[src/rtl/operand_collector_pkg.sv]
// Shared ISA encodings and the per-opcode operand/source-use decode for the operand collector.
package operand_collector_pkg;

  localparam logic [5:0] OPC_SPECIAL = 6'h00;
  localparam logic [5:0] OPC_REGIMM  = 6'h01;
  localparam logic [5:0] OPC_J       = 6'h02;
  localparam logic [5:0] OPC_JAL     = 6'h03;
  localparam logic [5:0] OPC_BEQ     = 6'h04;
  localparam logic [5:0] OPC_BNE     = 6'h05;
  localparam logic [5:0] OPC_BLEZ    = 6'h06;
  localparam logic [5:0] OPC_BGTZ    = 6'h07;
  localparam logic [5:0] OPC_ADDI    = 6'h08;
  localparam logic [5:0] OPC_ADDIU   = 6'h09;
  localparam logic [5:0] OPC_SLTI    = 6'h0a;
  localparam logic [5:0] OPC_SLTIU   = 6'h0b;
  localparam logic [5:0] OPC_ANDI    = 6'h0c;
  localparam logic [5:0] OPC_ORI     = 6'h0d;
  localparam logic [5:0] OPC_XORI    = 6'h0e;
  localparam logic [5:0] OPC_LUI     = 6'h0f;
  localparam logic [5:0] OPC_LB      = 6'h20;
  localparam logic [5:0] OPC_LH      = 6'h21;
  localparam logic [5:0] OPC_LWL     = 6'h22;
  localparam logic [5:0] OPC_LW      = 6'h23;
  localparam logic [5:0] OPC_LBU     = 6'h24;
  localparam logic [5:0] OPC_LHU     = 6'h25;
  localparam logic [5:0] OPC_LWR     = 6'h26;
  localparam logic [5:0] OPC_SB      = 6'h28;
  localparam logic [5:0] OPC_SH      = 6'h29;
  localparam logic [5:0] OPC_SWL     = 6'h2a;
  localparam logic [5:0] OPC_SW      = 6'h2b;
  localparam logic [5:0] OPC_SWR     = 6'h2e;

  localparam logic [5:0] FUN_SLL = 6'h00;
  localparam logic [5:0] FUN_SRL = 6'h02;
  localparam logic [5:0] FUN_SRA = 6'h03;

  typedef enum logic [1:0] {OPA_RS, OPA_SHAMT, OPA_ZERO} opa_sel_e;
  typedef enum logic [1:0] {OPB_ZERO, OPB_RT, OPB_SIMM, OPB_ZIMM} opb_sel_e;

  typedef struct packed {
    logic     uses_rs;
    logic     uses_rt;
    opa_sel_e opa_sel;
    opb_sel_e opb_sel;
  } dec_t;

  function automatic dec_t decode(input logic [31:0] instr);
    dec_t       d;
    logic [5:0] opc;
    logic [5:0] fun;
    logic       is_shift;
    opc      = instr[31:26];
    fun      = instr[5:0];
    is_shift = (opc == OPC_SPECIAL) && (fun inside {FUN_SLL, FUN_SRL, FUN_SRA});
    d.uses_rs = !((opc inside {OPC_J, OPC_JAL, OPC_LUI}) || is_shift);
    d.uses_rt = opc inside {OPC_SPECIAL, OPC_BEQ, OPC_BNE, OPC_SB, OPC_SH, OPC_SW};
    if (is_shift)                         d.opa_sel = OPA_SHAMT;
    else if (opc inside {OPC_J, OPC_JAL}) d.opa_sel = OPA_ZERO;
    else                                  d.opa_sel = OPA_RS;
    case (opc)
      OPC_SPECIAL, OPC_BEQ, OPC_BNE:                      d.opb_sel = OPB_RT;
      OPC_ADDI, OPC_ADDIU, OPC_SLTI, OPC_SLTIU,
      OPC_LB, OPC_LH, OPC_LWL, OPC_LW, OPC_LBU, OPC_LHU, OPC_LWR,
      OPC_SB, OPC_SH, OPC_SWL, OPC_SW, OPC_SWR:           d.opb_sel = OPB_SIMM;
      OPC_ANDI, OPC_ORI, OPC_XORI, OPC_LUI:               d.opb_sel = OPB_ZIMM;
      default:                                            d.opb_sel = OPB_ZERO;
    endcase
    return d;
  endfunction

endpackage

[src/rtl/operand_collector_fwd_resolve.sv]
// Resolves one source register against the bypass channels; the youngest matching channel wins.
module operand_collector_fwd_resolve #(
  parameter int WIDTH    = 32,
  parameter int NUM_FWD  = 3,
  parameter int REG_BITS = 5
) (
  input  logic [REG_BITS-1:0]         src_i,
  input  logic [WIDTH-1:0]            rf_data_i,
  input  logic [NUM_FWD-1:0]          fwd_valid_i,
  input  logic [NUM_FWD*REG_BITS-1:0] fwd_reg_i,
  input  logic [NUM_FWD-1:0]          fwd_avail_i,
  input  logic [NUM_FWD*WIDTH-1:0]    fwd_data_i,
  output logic [WIDTH-1:0]            data_o,
  output logic                        hazard_o
);

  logic hit;

  // Once a channel hits, older channels are ignored, so an older ready copy cannot hide a pending load.
  always_comb begin
    data_o   = rf_data_i;
    hazard_o = 1'b0;
    hit      = 1'b0;
    for (int i = 0; i < NUM_FWD; i++) begin
      if (!hit && fwd_valid_i[i] && (src_i != '0) &&
          (fwd_reg_i[i*REG_BITS +: REG_BITS] == src_i)) begin
        hit      = 1'b1;
        data_o   = fwd_data_i[i*WIDTH +: WIDTH];
        hazard_o = !fwd_avail_i[i];
      end
    end
  end

endmodule

[src/rtl/operand_collector.sv]
// ID/EX operand stage: bypass resolution, load-use stall detection and a valid/ready pipeline slot.
module operand_collector
  import operand_collector_pkg::*;
#(
  parameter int WIDTH    = 32,
  parameter int NUM_FWD  = 3,
  parameter int REG_BITS = 5,
  parameter int CNT_BITS = 16
) (
  input  logic                        clk,
  input  logic                        reset,
  input  logic                        flush,
  input  logic                        in_valid,
  output logic                        in_ready,
  input  logic [31:0]                 instruction,
  input  logic [WIDTH-1:0]            rsData,
  input  logic [WIDTH-1:0]            rtData,
  input  logic [WIDTH-1:0]            extendedImm,
  input  logic [NUM_FWD-1:0]          fwd_valid,
  input  logic [NUM_FWD*REG_BITS-1:0] fwd_reg,
  input  logic [NUM_FWD-1:0]          fwd_avail,
  input  logic [NUM_FWD*WIDTH-1:0]    fwd_data,
  output logic                        out_valid,
  input  logic                        out_ready,
  output logic [31:0]                 out_instruction,
  output logic [WIDTH-1:0]            opA,
  output logic [WIDTH-1:0]            opB,
  output logic [WIDTH-1:0]            writeToMemData,
  output logic [CNT_BITS-1:0]         stall_count
);

  dec_t             dec;
  logic [WIDTH-1:0] rs_res, rt_res;
  logic             rs_haz, rt_haz, hazard, capture;
  logic [WIDTH-1:0] opa_new, opb_new;

  logic                valid_q, valid_d;
  logic [31:0]         instr_q, instr_d;
  logic [WIDTH-1:0]    opa_q, opa_d, opb_q, opb_d, wmd_q, wmd_d;
  logic [CNT_BITS-1:0] stall_q, stall_d;

  assign dec = decode(instruction);

  operand_collector_fwd_resolve #(.WIDTH(WIDTH), .NUM_FWD(NUM_FWD), .REG_BITS(REG_BITS)) u_rs (
    .src_i(REG_BITS'(instruction[25:21])), .rf_data_i(rsData),
    .fwd_valid_i(fwd_valid), .fwd_reg_i(fwd_reg), .fwd_avail_i(fwd_avail), .fwd_data_i(fwd_data),
    .data_o(rs_res), .hazard_o(rs_haz)
  );

  operand_collector_fwd_resolve #(.WIDTH(WIDTH), .NUM_FWD(NUM_FWD), .REG_BITS(REG_BITS)) u_rt (
    .src_i(REG_BITS'(instruction[20:16])), .rf_data_i(rtData),
    .fwd_valid_i(fwd_valid), .fwd_reg_i(fwd_reg), .fwd_avail_i(fwd_avail), .fwd_data_i(fwd_data),
    .data_o(rt_res), .hazard_o(rt_haz)
  );

  // Only sources the opcode actually reads can stall it.
  assign hazard   = (dec.uses_rs && rs_haz) || (dec.uses_rt && rt_haz);
  assign in_ready = !hazard && (!valid_q || out_ready);
  assign capture  = in_valid && in_ready && !flush;

  always_comb begin
    opa_new = rs_res;
    case (dec.opa_sel)
      OPA_SHAMT: opa_new = WIDTH'(instruction[10:6]);
      OPA_ZERO:  opa_new = '0;
      default:   opa_new = rs_res;
    endcase
    opb_new = '0;
    case (dec.opb_sel)
      OPB_RT:   opb_new = rt_res;
      OPB_SIMM: opb_new = extendedImm;
      OPB_ZIMM: opb_new = WIDTH'(extendedImm[15:0]);
      default:  opb_new = '0;
    endcase
  end

  always_comb begin
    valid_d = valid_q;
    instr_d = instr_q;
    opa_d   = opa_q;
    opb_d   = opb_q;
    wmd_d   = wmd_q;
    stall_d = stall_q;
    if (flush)          valid_d = 1'b0;
    else if (capture)   valid_d = 1'b1;
    else if (out_ready) valid_d = 1'b0;
    if (capture) begin
      instr_d = instruction;
      opa_d   = opa_new;
      opb_d   = opb_new;
      wmd_d   = rt_res;
    end
    if (in_valid && hazard && !flush && (stall_q != '1))
      stall_d = stall_q + CNT_BITS'(1);
  end

  always_ff @(posedge clk) begin
    if (reset) begin
      valid_q <= 1'b0;
      instr_q <= '0;
      opa_q   <= '0;
      opb_q   <= '0;
      wmd_q   <= '0;
      stall_q <= '0;
    end else begin
      valid_q <= valid_d;
      instr_q <= instr_d;
      opa_q   <= opa_d;
      opb_q   <= opb_d;
      wmd_q   <= wmd_d;
      stall_q <= stall_d;
    end
  end

  assign out_valid       = valid_q;
  assign out_instruction = instr_q;
  assign opA             = opa_q;
  assign opB             = opb_q;
  assign writeToMemData  = wmd_q;
  assign stall_count     = stall_q;

endmodule

[config.mk]
export PLATFORM = asap7
export DESIGN_NAME = operand_collector
export DESIGN_NICKNAME = d
export VERILOG_FILES = /design/src/rtl/operand_collector_pkg.sv /design/src/rtl/operand_collector_fwd_resolve.sv /design/src/rtl/operand_collector.sv
export SDC_FILE = /design/constraint.sdc
export NUM_CORES = 1
export LEC_CHECK = 0
export ABC_AREA = 1
export CAP_MARGIN = 10
export CELL_PAD_IN_SITES_DETAIL_PLACEMENT = 1
export CELL_PAD_IN_SITES_GLOBAL_PLACEMENT = 1
export CORE_UTILIZATION = 45
export CORNER = BC
export DETAILED_ROUTE_END_ITERATION = 8
export DONT_BUFFER_PORTS = 1
export PLACE_DENSITY_LB_ADDON = 0.08
export SLEW_MARGIN = 10
export SYNTH_ARGS = -nofsm -noshare
export SYNTH_HDL_FRONTEND = slang
export SYNTH_SLANG_ARGS = --single-unit
export TNS_END_PERCENT = 5
[constraint.sdc]
# times in ps, capacitances in fF
create_clock -name clk -period 330 [get_ports clk]
set_input_delay 49.5 -clock clk [delete_from_list [all_inputs] [get_ports clk]]
set_output_delay 49.5 -clock clk [all_outputs]
set_load 2 [all_outputs]
==> results of run 1 <==
## worst max-delay path: stages
cell and delay [ps]:
INVx2 6, NAND2x1 10, NAND3x1 18, NOR2x2 21
NAND2x2 28, NAND2x1 18, NAND3x1 17, AOI21x1 16
NOR3x2 26, BUFx3 22
## state kept, by name, summed over array words and instances, names as in the netlist
register         cells
out_valid            1
stall_count         16
opA                 32
writeToMemData      32
opB                 32
out_instruction     32
## power breakdown
part           switching [uW]  total (uW)  internal (uW)
clock network             296         823            527
logic                     306         471            165
registers                7.76         711            703
total                     610        2010           1400
## metal layers
layer | up-vias | part of all wire (%) | wire length [um] | track usage [%]
M7 | - | 0 | 0 | 0
M6 | 0 | 0 | 0 | 0
M5 | 2 | 6.7 | 383 | 5.536
M4 | 255 | 13 | 719 | 7.470
M3 | 830 | 43 | 2490 | 24.78
M2 | 7653 | 37 | 2146 | 29.21
M1 | 5241 | - | - | -
## Yosys cell counts
master	n	area share, %
AND2x2	5	0.23
AND3x1	3	0.14
AO21x1	30	1.4
AOI21x1	183	11
AOI22x1	3	0.23
BUFx2	78	3.0
BUFx3	25	1.1
BUFx4f	12	0.73
BUFx5	2	0.12
BUFx6f	5	0.38
DFFHQNx1	145	22
INVx1	280	6.4
INVx2	4	0.12
INVx3	1	0.038
NAND2x1	289	13
NAND2x2	4	0.31
NAND3x1	168	14
NAND3x2	2	0.31
NOR2x1	55	2.5
NOR2x2	11	0.84
NOR3x1	1	0.084
OA21x2	48	2.6
OAI21x1	250	15
OAI22x1	2	0.15
OR2x2	1	0.046
OR4x1	2	0.11
OR5x1	1	0.061
XNOR2x1	3	0.27
XNOR2x2	8	0.67
XOR2x2	27	2.3
## final cells by class
cell class,instances,area (um^2),area share [%]
sequential,145,42.28,20.94
timing repair buffer,101,9.433,4.672
multi-input combinational,1096,126.3,62.55
inverter,285,12.58,6.231
tap,152,4.432,2.195
clock buffer,27,5.992,2.968
clock inverter,5,0.9040,0.4477
## layout by cell type (no fill, tap or decap), types with 27 or more instances in the layout
cell type,count
AO21x1,30
INVx1,279
NAND3x1,167
DFFHQNx1,145
BUFx3,35
BUFx2,51
XOR2x2,27
NAND2x1,289
OA21x2,48
NOR2x1,55
OAI21x1,250
AOI21x1,183
## worst max path at each step
| stage | endpoint | slack, ps | cells after the start |
|---|---|---|---|
| detailed placement | writeToMemData[18] | 22 | 13 |
| global route | in_ready | 29 | 10 |
| floorplan | in_ready | 34 | 11 |
| finish | in_ready | 38 | 10 |
| CTS | in_ready | 40 | 10 |
| global placement | opB[17] | 27 | 13 |
## stage by stage
stage,cells,hold WS [ps],area (um^2),setup slack (ps)
floorplan,1648,44.63,191.0,33.84
global placement,1729,45.85,191.3,27.30
detailed placement,1729,47.86,191.3,21.94
CTS,1806,0.04709,201.6,40.42
global route,1811,0.09150,201.9,28.91
finish,1811,4.493,201.9,38.19
## cell families (layout without fill, tap and decap cells)
group / Yosys count / in the layout / share of synthesized area (%)
AO/OA/AOI/OAI: 516 / 516 / 30.76
buffers and inverters: 407 / 418 / 11.93
flip-flops: 145 / 145 / 22.13
XOR/XNOR: 38 / 38 / 3.213
AND/OR/NAND/NOR: 542 / 542 / 31.97
==> metrics.md, run 1 <==
| Metric | Value |
|---|---|
| Outcome | `finished clean` |
| Critical path arrival | `between 200 and 250 ps` |
| WP data required | `about 280 ps` |
| Reg2reg start | `stall_count[0]` |
| CORE AREA | `about 420 um^2` |
| Initial Util | `around 45%` |
| Layout fillers | `about 2900` |
| 1st-pass router iterations | `4` |
| Max-capacitance violation count | `0` |
| Hold Buf Count CTS | `45` |
| Grt total ovfl | `0` |
| Fin crit period | `291.8 ps` |
| Pwr Total | `~2000 uW` |
| Port bufs | `0` |
| Leakage Power | `0.1289 uW` |
| Slew margin rel. | `roughly 15%` |
| Crit. End Element | `primary output` |
| Dpl hpwl | `4.377 mm` |
| Sequential fraction of the synthesis area | `22.13%` |
| Syn avg cell area | `0.1159 um^2` |
| Cells after Synth | `1648` |
| # DRC | `0` |
| Longest Clk Path Bufs | `2` |
| Hold path cells | `3` |
| Ys Warns | `1` |
| Sink Count | `145` |
| Peak supply drop | `~4400 uV` |
| Post-Route WL | `5.741 mm` |
| Hold Path Class | `input port to register` |
| Via density per instance | `between 7 and 8` |
| Tot GR Track Use | `between 10% and 20%` |
| Placer Congestion | `0.5811` |
| Layout cell share with drive strength beyond 1 | `14.89%` |
| First-pass GRT wire length | `8.275 mm` |
| # IOs | `396` |
| Final slew viol count | `0` |
| Mapped Nets | `1898` |
| R2r setup slk | `45 ps` |
| # setup viols final | `0` |
| Nets | `1896` |
| R2R cell count | `11` |
| Root Driver | `BUFx4` |
| Row count | `76` |
| P&R area growth vs syn | `5.693%` |
| CTS tree | `built` |
| Clock latency on the worst-skew pair | `64 ps` |
| Crit. Startpoint | `instruction[21]` |
| H-tree depth | `4` |
| Detail Route Antenna Nets | `0` |
| Final setup TNS | `0 ps` |
| Cell Pwr Density | `between 9000 and 10000 nW/um^2` |
| Largest net degree at the start of global routing | `between 90 and 100` |
| Yosys reg bits | `about 150` |
| Reg clk slew, reported paths | `between 10 and 15 ps` |
| Slew of the pin with the lowest slew margin | `about 270 ps` |
| Startpoint type of the worst setup path | `input port` |
| Vias in the first global route | `13279` |
| Hold Crit Endpoint | `out_instruction[20]` |
| CTS Buf Count | `17` |
| Final hold vios | `0` |
| Fmax | `3427 MHz` |
| Tcrit/Tclk final | `88.43%` |
| WL/cell | `3.170 um` |
| CP Max Fanout | `8` |
| Number of vias after detailed routing | `13981` |
| Width of the die | `between 20 and 25 um` |
| Synth Cell Area | `191.0 um^2` |
| Post-CTS setup buffers | `0` |
| Hold Startpoint | `instruction[20]` |
| Die Area | `510.9 um^2` |
| 1st-iter DRT viols | `185` |
| Die height | `~23 um` |
| Worst r2r dst | `stall_count[3]` |
| Worst Skew | `3.994 ps` |
| RSZ-0062 raised after global routing | `false` |
| Setup Crit Path Kind | `input port to primary output` |
| Post-synth cell types | `30` |
| Post-layout util | `~48%` |
| Diode count | `0` |
Power figures use the tool's default switching activity.
==> inputs of run 2 (changes only) <==
--- a/config.mk
+++ b/config.mk
@@ -7,5 +7,4 @@
 export LEC_CHECK = 0
 export ABC_AREA = 1
-export CAP_MARGIN = 10
 export CELL_PAD_IN_SITES_DETAIL_PLACEMENT = 1
 export CELL_PAD_IN_SITES_GLOBAL_PLACEMENT = 1
==> constraint.sdc (replaced) <==
# times in ps, capacitances in fF
create_clock -name clk -period 330 [get_ports clk]
set_input_delay 33 -clock clk [delete_from_list [all_inputs] [get_ports clk]]
set_output_delay 33 -clock clk [all_outputs]
set_load 2 [all_outputs]
==> metrics.md, run 2 (synthesized netlist as in run 1, its figures left out) <==
| Metric | Value |
|---|---|
| First-pass GRT wire length | `8.398 mm (was 8.275 mm)` |
| Reg power frac | `37.2% (was 35.4%)` |
| Longest Clk Path Bufs | `2 (unchanged)` |
| Final slew viol count | `38 (was 0)` |
| Sw frac | `32.31% (was 30.43%)` |
| Nets | `1994 (was 1896)` |
| Grt total ovfl | `0 (unchanged)` |
| Die height | `22.60 um (unchanged)` |
| Internal | `1295 uW (was 1395 uW)` |
| Width of the die | `22.60 um (unchanged)` |
| Post-Route WL | `5.828 mm (was 5.741 mm)` |
| Most common cell after layout, fill and taps aside | `NAND2x1 (unchanged)` |
| GRT M3 Usage | `24.83% (was 24.78%)` |
| CTS Buf Count | `17 (unchanged)` |
| Initial Util | `45.25% (unchanged)` |
| Cell Pwr Density | `9203 nW/um^2 (was 9933 nW/um^2)` |
| Placed cells | `1724 (was 1729)` |
| CP Max Fanout | `11 (was 8)` |
| Slew of the pin with the lowest slew margin | `353.1 ps (was 273.5 ps)` |
| Logic pwr share | `26.8% (was 23.5%)` |
| Critical path arrival | `351 ps (was 242 ps)` |
| Routing usage on M4 | `7.059% (was 7.470%)` |
| Vias in the first global route | `13669 (was 13279)` |
| Largest net degree at the start of global routing | `146 (was 93)` |
| 1st-iter DRT viols | `225 (was 185)` |
| # setup viols final | `0 (unchanged)` |
| Fin crit period | `288.8 ps (was 291.8 ps)` |
| Final hold vios | `0 (unchanged)` |
| Diode count | `0 (unchanged)` |
| Die Area | `510.9 um^2 (unchanged)` |
| M4 wire length | `697 um (was 719 um)` |
| Layout cell share with drive strength beyond 1 | `19.64% (was 14.89%)` |
| WP data required | `392 ps (was 281 ps)` |
| Number of vias after detailed routing | `14647 (was 13981)` |
| Sink Count | `145 (unchanged)` |
| Finished Layout Cells | `1909 (was 1811)` |
| Root Driver | `BUFx4 (unchanged)` |
| Dpl hpwl | `4.343 mm (was 4.377 mm)` |
| Reg clk slew, reported paths | `14 ps (was 13 ps)` |
| Max-capacitance violation count | `0 (unchanged)` |
| CORE AREA | `422.2 um^2 (unchanged)` |
| Leakage Power | `0.1340 uW (was 0.1289 uW)` |
| Tcrit/Tclk final | `87.51% (was 88.43%)` |
| Peak supply drop | `4164 uV (was 4379 uV)` |
| P&R area growth vs syn | `8.845% (was 5.693%)` |
| Row count | `76 (unchanged)` |
| # DRC | `0 (unchanged)` |
| Failing checks | `slew limit` |
| Psw | `618.4 uW (was 610.4 uW)` |
| Via density per instance | `7.673 (was 7.720)` |
| Startpoint type of the worst setup path | `register (was input port)` |
| M2 wire length | `2.217 mm (was 2.146 mm)` |
| Hold Path Class | `input port to register (unchanged)` |
| WL/cell | `3.053 um (was 3.170 um)` |
| Outcome | `finished with violations (was finished clean)` |
| # IOs | `396 (unchanged)` |
| Tot GR Track Use | `13.68% (was 13.57%)` |
| 1st-pass router iterations | `4 (unchanged)` |
| Clock power share | `36.1% (was 41.1%)` |
| Detail Route Antenna Nets | `0 (unchanged)` |
| RSZ-0062 raised after global routing | `false (unchanged)` |
| Post-CTS setup buffers | `0 (unchanged)` |
| Final setup TNS | `0 ps (unchanged)` |
| Worst Skew | `5.810 ps (was 3.994 ps)` |
| Clock latency on the worst-skew pair | `66 ps (was 64 ps)` |
| H-tree depth | `4 (unchanged)` |
| Setup Crit Path Kind | `register to register (was input port to primary output)` |
| Placer Congestion | `0.5709 (was 0.5811)` |
| Busiest grt layer | `M2 (unchanged)` |
| Port bufs | `0 (unchanged)` |
| Crit. End Element | `register (was primary output)` |
| Slew margin rel. | `-10.34% (was 14.55%)` |
| M2 usage | `30.25% (was 29.21%)` |
| Commonest cells after routing, fill and taps aside | `NAND2x1, INVx1, OAI21x1 (unchanged)` |
| Hold Buf Count CTS | `138 (was 45)` |
| CTS tree | `built (unchanged)` |
| Fmax | `3463 MHz (was 3427 MHz)` |
| M3 routed wirelength | `2.529 mm (was 2.490 mm)` |
## run 2: changes by cell type in the layout (fill, tap and decap cells not counted), sizes merged
cell / previous run / this run
INV: 288 / 291
BUF: 128 / 225
CKINVDC: 2 / 0
## run 2: through the flow
stage	setup WS (ps)	power, uW	area [um^2]	hold slack, ps	util (%)
CTS	39.98	1920	206.4	0.05158	48.88
finish	41.22	1914	207.9	2.554	49.25
detailed placement	30.99	1178	190.9	40.28	45.22
global placement	36.38	1174	190.9	40.05	45.22
global route	25.67	1971	207.9	0.05167	49.25
floorplan	39.56	1155	191.0	39.50	-
## run 2: power groups by stage
stage | Sequential [uW] | Combinational (uW) | Clock [uW]
global placement | 731 | 443 | 0
CTS | 711 | 509 | 699
global route | 712 | 536 | 723
detailed placement | 732 | 446 | 0
finish | 711 | 512 | 690
floorplan | 731 | 424 | 0
## run 2: cell type report
type / instances / area (um^2)
Clock buffer: 26 / 4.797
Clock inverter: 6 / 0.4957
Fill cell: 3023 / 214.2
Inverter: 285 / 12.58
Multi-Input combinational cell: 1096 / 126.3
Sequential cell: 145 / 42.28
Tap cell: 152 / 4.432
Timing Repair Buffer: 199 / 17.06
## run 2: per-layer routing
layer | share of wire, % | vias up
M1 | - | 5435
M2 | 38 | 8076
M3 | 43 | 864
M4 | 12 | 268
M5 | 6.6 | 4
M6 | 0 | 0
M7 | 0 | -
## run 2: worst paths after layout
| kind | start | to | slack [ps] | depth (start not counted) |
|---|---|---|---|---|
| max | stall_count[0] | stall_count[4] | 41 | 12 |
| min | reset | stall_count[11] | 3 | 3 |
| max reg2reg | stall_count[0] | stall_count[4] | 41 | 12 |
| min reg2reg | stall_count[15] | stall_count[15] | 46 | 2 |
## run 2: critical path, stage by stage (launching register included)
cell and delay [ps]:
DFFHQNx1 50, NOR2x1 24, NAND3x1 19, NOR2x1 19, NAND3x1 22, NOR2x2 17
NAND3x1 23, NOR2x2 20, NAND3x2 13, INVx1 24, BUFx6f 24, OAI21x1 13
AOI21x1 9
==> inputs of run 3 (changes only) <==
- CORE_UTILIZATION: 45 -> 49
- HOLD_SLACK_MARGIN: default -> 15.0
==> metrics.md, run 3 (synthesized netlist as in run 1, its figures left out) <==
| Metric | Value |
|---|---|
| Reg clk slew, reported paths | `12 ps (was 14 ps)` |
| Most common cell after layout, fill and taps aside | `BUFx2 (was NAND2x1)` |
| Fmax | `3540 MHz (was 3463 MHz)` |
| CTS tree | `built (unchanged)` |
| # IOs | `396 (unchanged)` |
| Reg2reg start | `stall_count[0] (unchanged)` |
| Vias in the first global route | `14843 (was 13669)` |
| Hold Path Class | `input port to register (unchanged)` |
| Nets | `2229 (was 1994)` |
| Worst r2r dst | `stall_count[7] (was stall_count[4])` |
| Leakage Power | `0.1471 uW (was 0.1340 uW)` |
| Placed cells | `1710 (was 1724)` |
| Layout fillers | `3020 (was 3023)` |
| Width of the die | `21.75 um (was 22.60 um)` |
| Port bufs | `0 (unchanged)` |
| P&R area growth vs syn | `18.00% (was 8.845%)` |
| Layout cell share with drive strength beyond 1 | `29.08% (was 19.64%)` |
| Peak supply drop | `5399 uV (was 4164 uV)` |
| Detail Route Antenna Nets | `0 (unchanged)` |
| R2r setup slk | `47 ps (was 41 ps)` |
| Tcrit/Tclk final | `85.61% (was 87.51%)` |
| WL/cell | `2.861 um (was 3.053 um)` |
| Post-Route WL | `6.109 mm (was 5.828 mm)` |
| Dpl hpwl | `4.165 mm (was 4.343 mm)` |
| Sink Count | `145 (unchanged)` |
| H-tree depth | `4 (unchanged)` |
| Row count | `72 (was 76)` |
| Final setup TNS | `0 ps (unchanged)` |
| Fin crit period | `282.5 ps (was 288.8 ps)` |
| Worst Skew | `3.854 ps (was 5.810 ps)` |
| Commonest cells after routing, fill and taps aside | `BUFx2, NAND2x1, INVx1 (was NAND2x1, INVx1, OAI21x1)` |
| Crit. End Element | `register (unchanged)` |
| Placer Congestion | `0.5769 (was 0.5709)` |
| Via density per instance | `7.452 (was 7.673)` |
| Finished Layout Cells | `2135 (was 1909)` |
| Setup Crit Path Kind | `register to register (unchanged)` |
| Startpoint type of the worst setup path | `register (unchanged)` |
| 1st-pass router iterations | `4 (unchanged)` |
| Die height | `21.75 um (was 22.60 um)` |
| 1st-iter DRT viols | `209 (was 225)` |
| Cell Pwr Density | `9123 nW/um^2 (was 9203 nW/um^2)` |
| Diode count | `0 (unchanged)` |
| Number of vias after detailed routing | `15910 (was 14647)` |
| Root Driver | `BUFx4 (unchanged)` |
| Final slew viol count | `0 (was 38)` |
| Slew of the pin with the lowest slew margin | `153.0 ps (was 353.1 ps)` |
| Grt total ovfl | `0 (unchanged)` |
| Post-CTS setup buffers | `0 (unchanged)` |
| Hold path cells | `6 (was 3)` |
| Die Area | `472.8 um^2 (was 510.9 um^2)` |
| First-pass GRT wire length | `8.771 mm (was 8.398 mm)` |
| Clock latency on the worst-skew pair | `64 ps (was 66 ps)` |
| CP Max Fanout | `15 (was 11)` |
| Largest net degree at the start of global routing | `146 (unchanged)` |
| Crit. Startpoint | `stall_count[0] (unchanged)` |
| Initial Util | `49.86% (was 45.25%)` |
| CTS Buf Count | `17 (unchanged)` |
| Slew margin rel. | `52.19% (was -10.34%)` |
| CORE AREA | `383.2 um^2 (was 422.2 um^2)` |
| Hold Crit Endpoint | `opA[29] (was stall_count[11])` |
| WP data required | `380 ps (was 392 ps)` |
| RSZ-0062 raised after global routing | `false (unchanged)` |
| # DRC | `0 (unchanged)` |
| Critical path arrival | `333 ps (was 351 ps)` |
| Max-capacitance violation count | `0 (unchanged)` |
| Final hold vios | `0 (unchanged)` |
| Outcome | `finished clean (was finished with violations)` |
| Longest Clk Path Bufs | `2 (unchanged)` |
| # setup viols final | `0 (unchanged)` |
| R2R cell count | `11 (was 12)` |
| Tot GR Track Use | `15.00% (was 13.68%)` |
| Hold Startpoint | `fwd_data[29] (was reset)` |
-- run 3: through the flow --
stage,cell area (um^2),util (%),hold slack [ps],worst slack (ps),total power [uW]
after global routing,225.4,58.83,15.25,30.60,2106
after detailed placement,190.3,49.67,39.70,40.39,1172
final,225.4,58.83,18.51,47.48,2057
after floorplan,191.0,-,39.50,39.56,1155
after global placement,190.3,49.67,39.45,42.65,1169
after CTS,221.6,57.85,0.9723,43.91,2041
-- run 3: repair_timing --
| item | in CTS | in global routing |
|---|---|---|
| hold buffers | 349 | 43 |
| endpoints found under the hold margin | 145 | 71 |
| endpoints found under the setup margin | 0 | 0 |
-- run 3: cell type report --
type	instances	area [um^2]	share of cell area [%]
Sequential cell	145	42.28	18.76
Timing Repair Buffer	434	34.28	15.21
Inverter	285	12.58	5.582
Clock inverter	4	0.3499	0.1552
Tap cell	144	4.199	1.863
Clock buffer	27	5.438	2.413
Multi-Input combinational cell	1096	126.3	56.02
-- run 3: power by group --
group,internal (uW),switching (uW),total [uW]
Combinational,240,354,594
Clock,465,286,751
Sequential,703,8.23,711
Total,1410,649,2060
-- run 3: worst max-delay path, stage by stage, from the launching register on --
cell and delay, ps:
DFFHQNx1 49, NOR2x1 23, NAND3x1 18, NOR2x1 19
NAND3x1 22, NOR2x2 17, NAND3x1 22, NOR2x2 20
NAND3x2 13, BUFx3 35, NAND3x1 13, AOI21x1 10
-- run 3: worst max-delay path by stage --
stage / depth (start not counted) / endpoint / slack (ps)
floorplan: 12 / stall_count[10] / 40
global placement: 12 / writeToMemData[3] / 43
detailed placement: 12 / out_instruction[25] / 40
CTS: 11 / stall_count[12] / 44
global route: 11 / stall_count[7] / 31
finish: 11 / stall_count[7] / 47
-- run 3: per-layer routing --
layer | routed length (um) | vias to the layer above | GRT usage (%)
M1 | - | 5904 | -
M2 | 2205 | 8651 | 33.10
M3 | 2789 | 1071 | 28.41
M4 | 761 | 280 | 7.007
M5 | 348 | 2 | 5.129
M6 | 0 | 2 | 0
M7 | 4 | - | 0
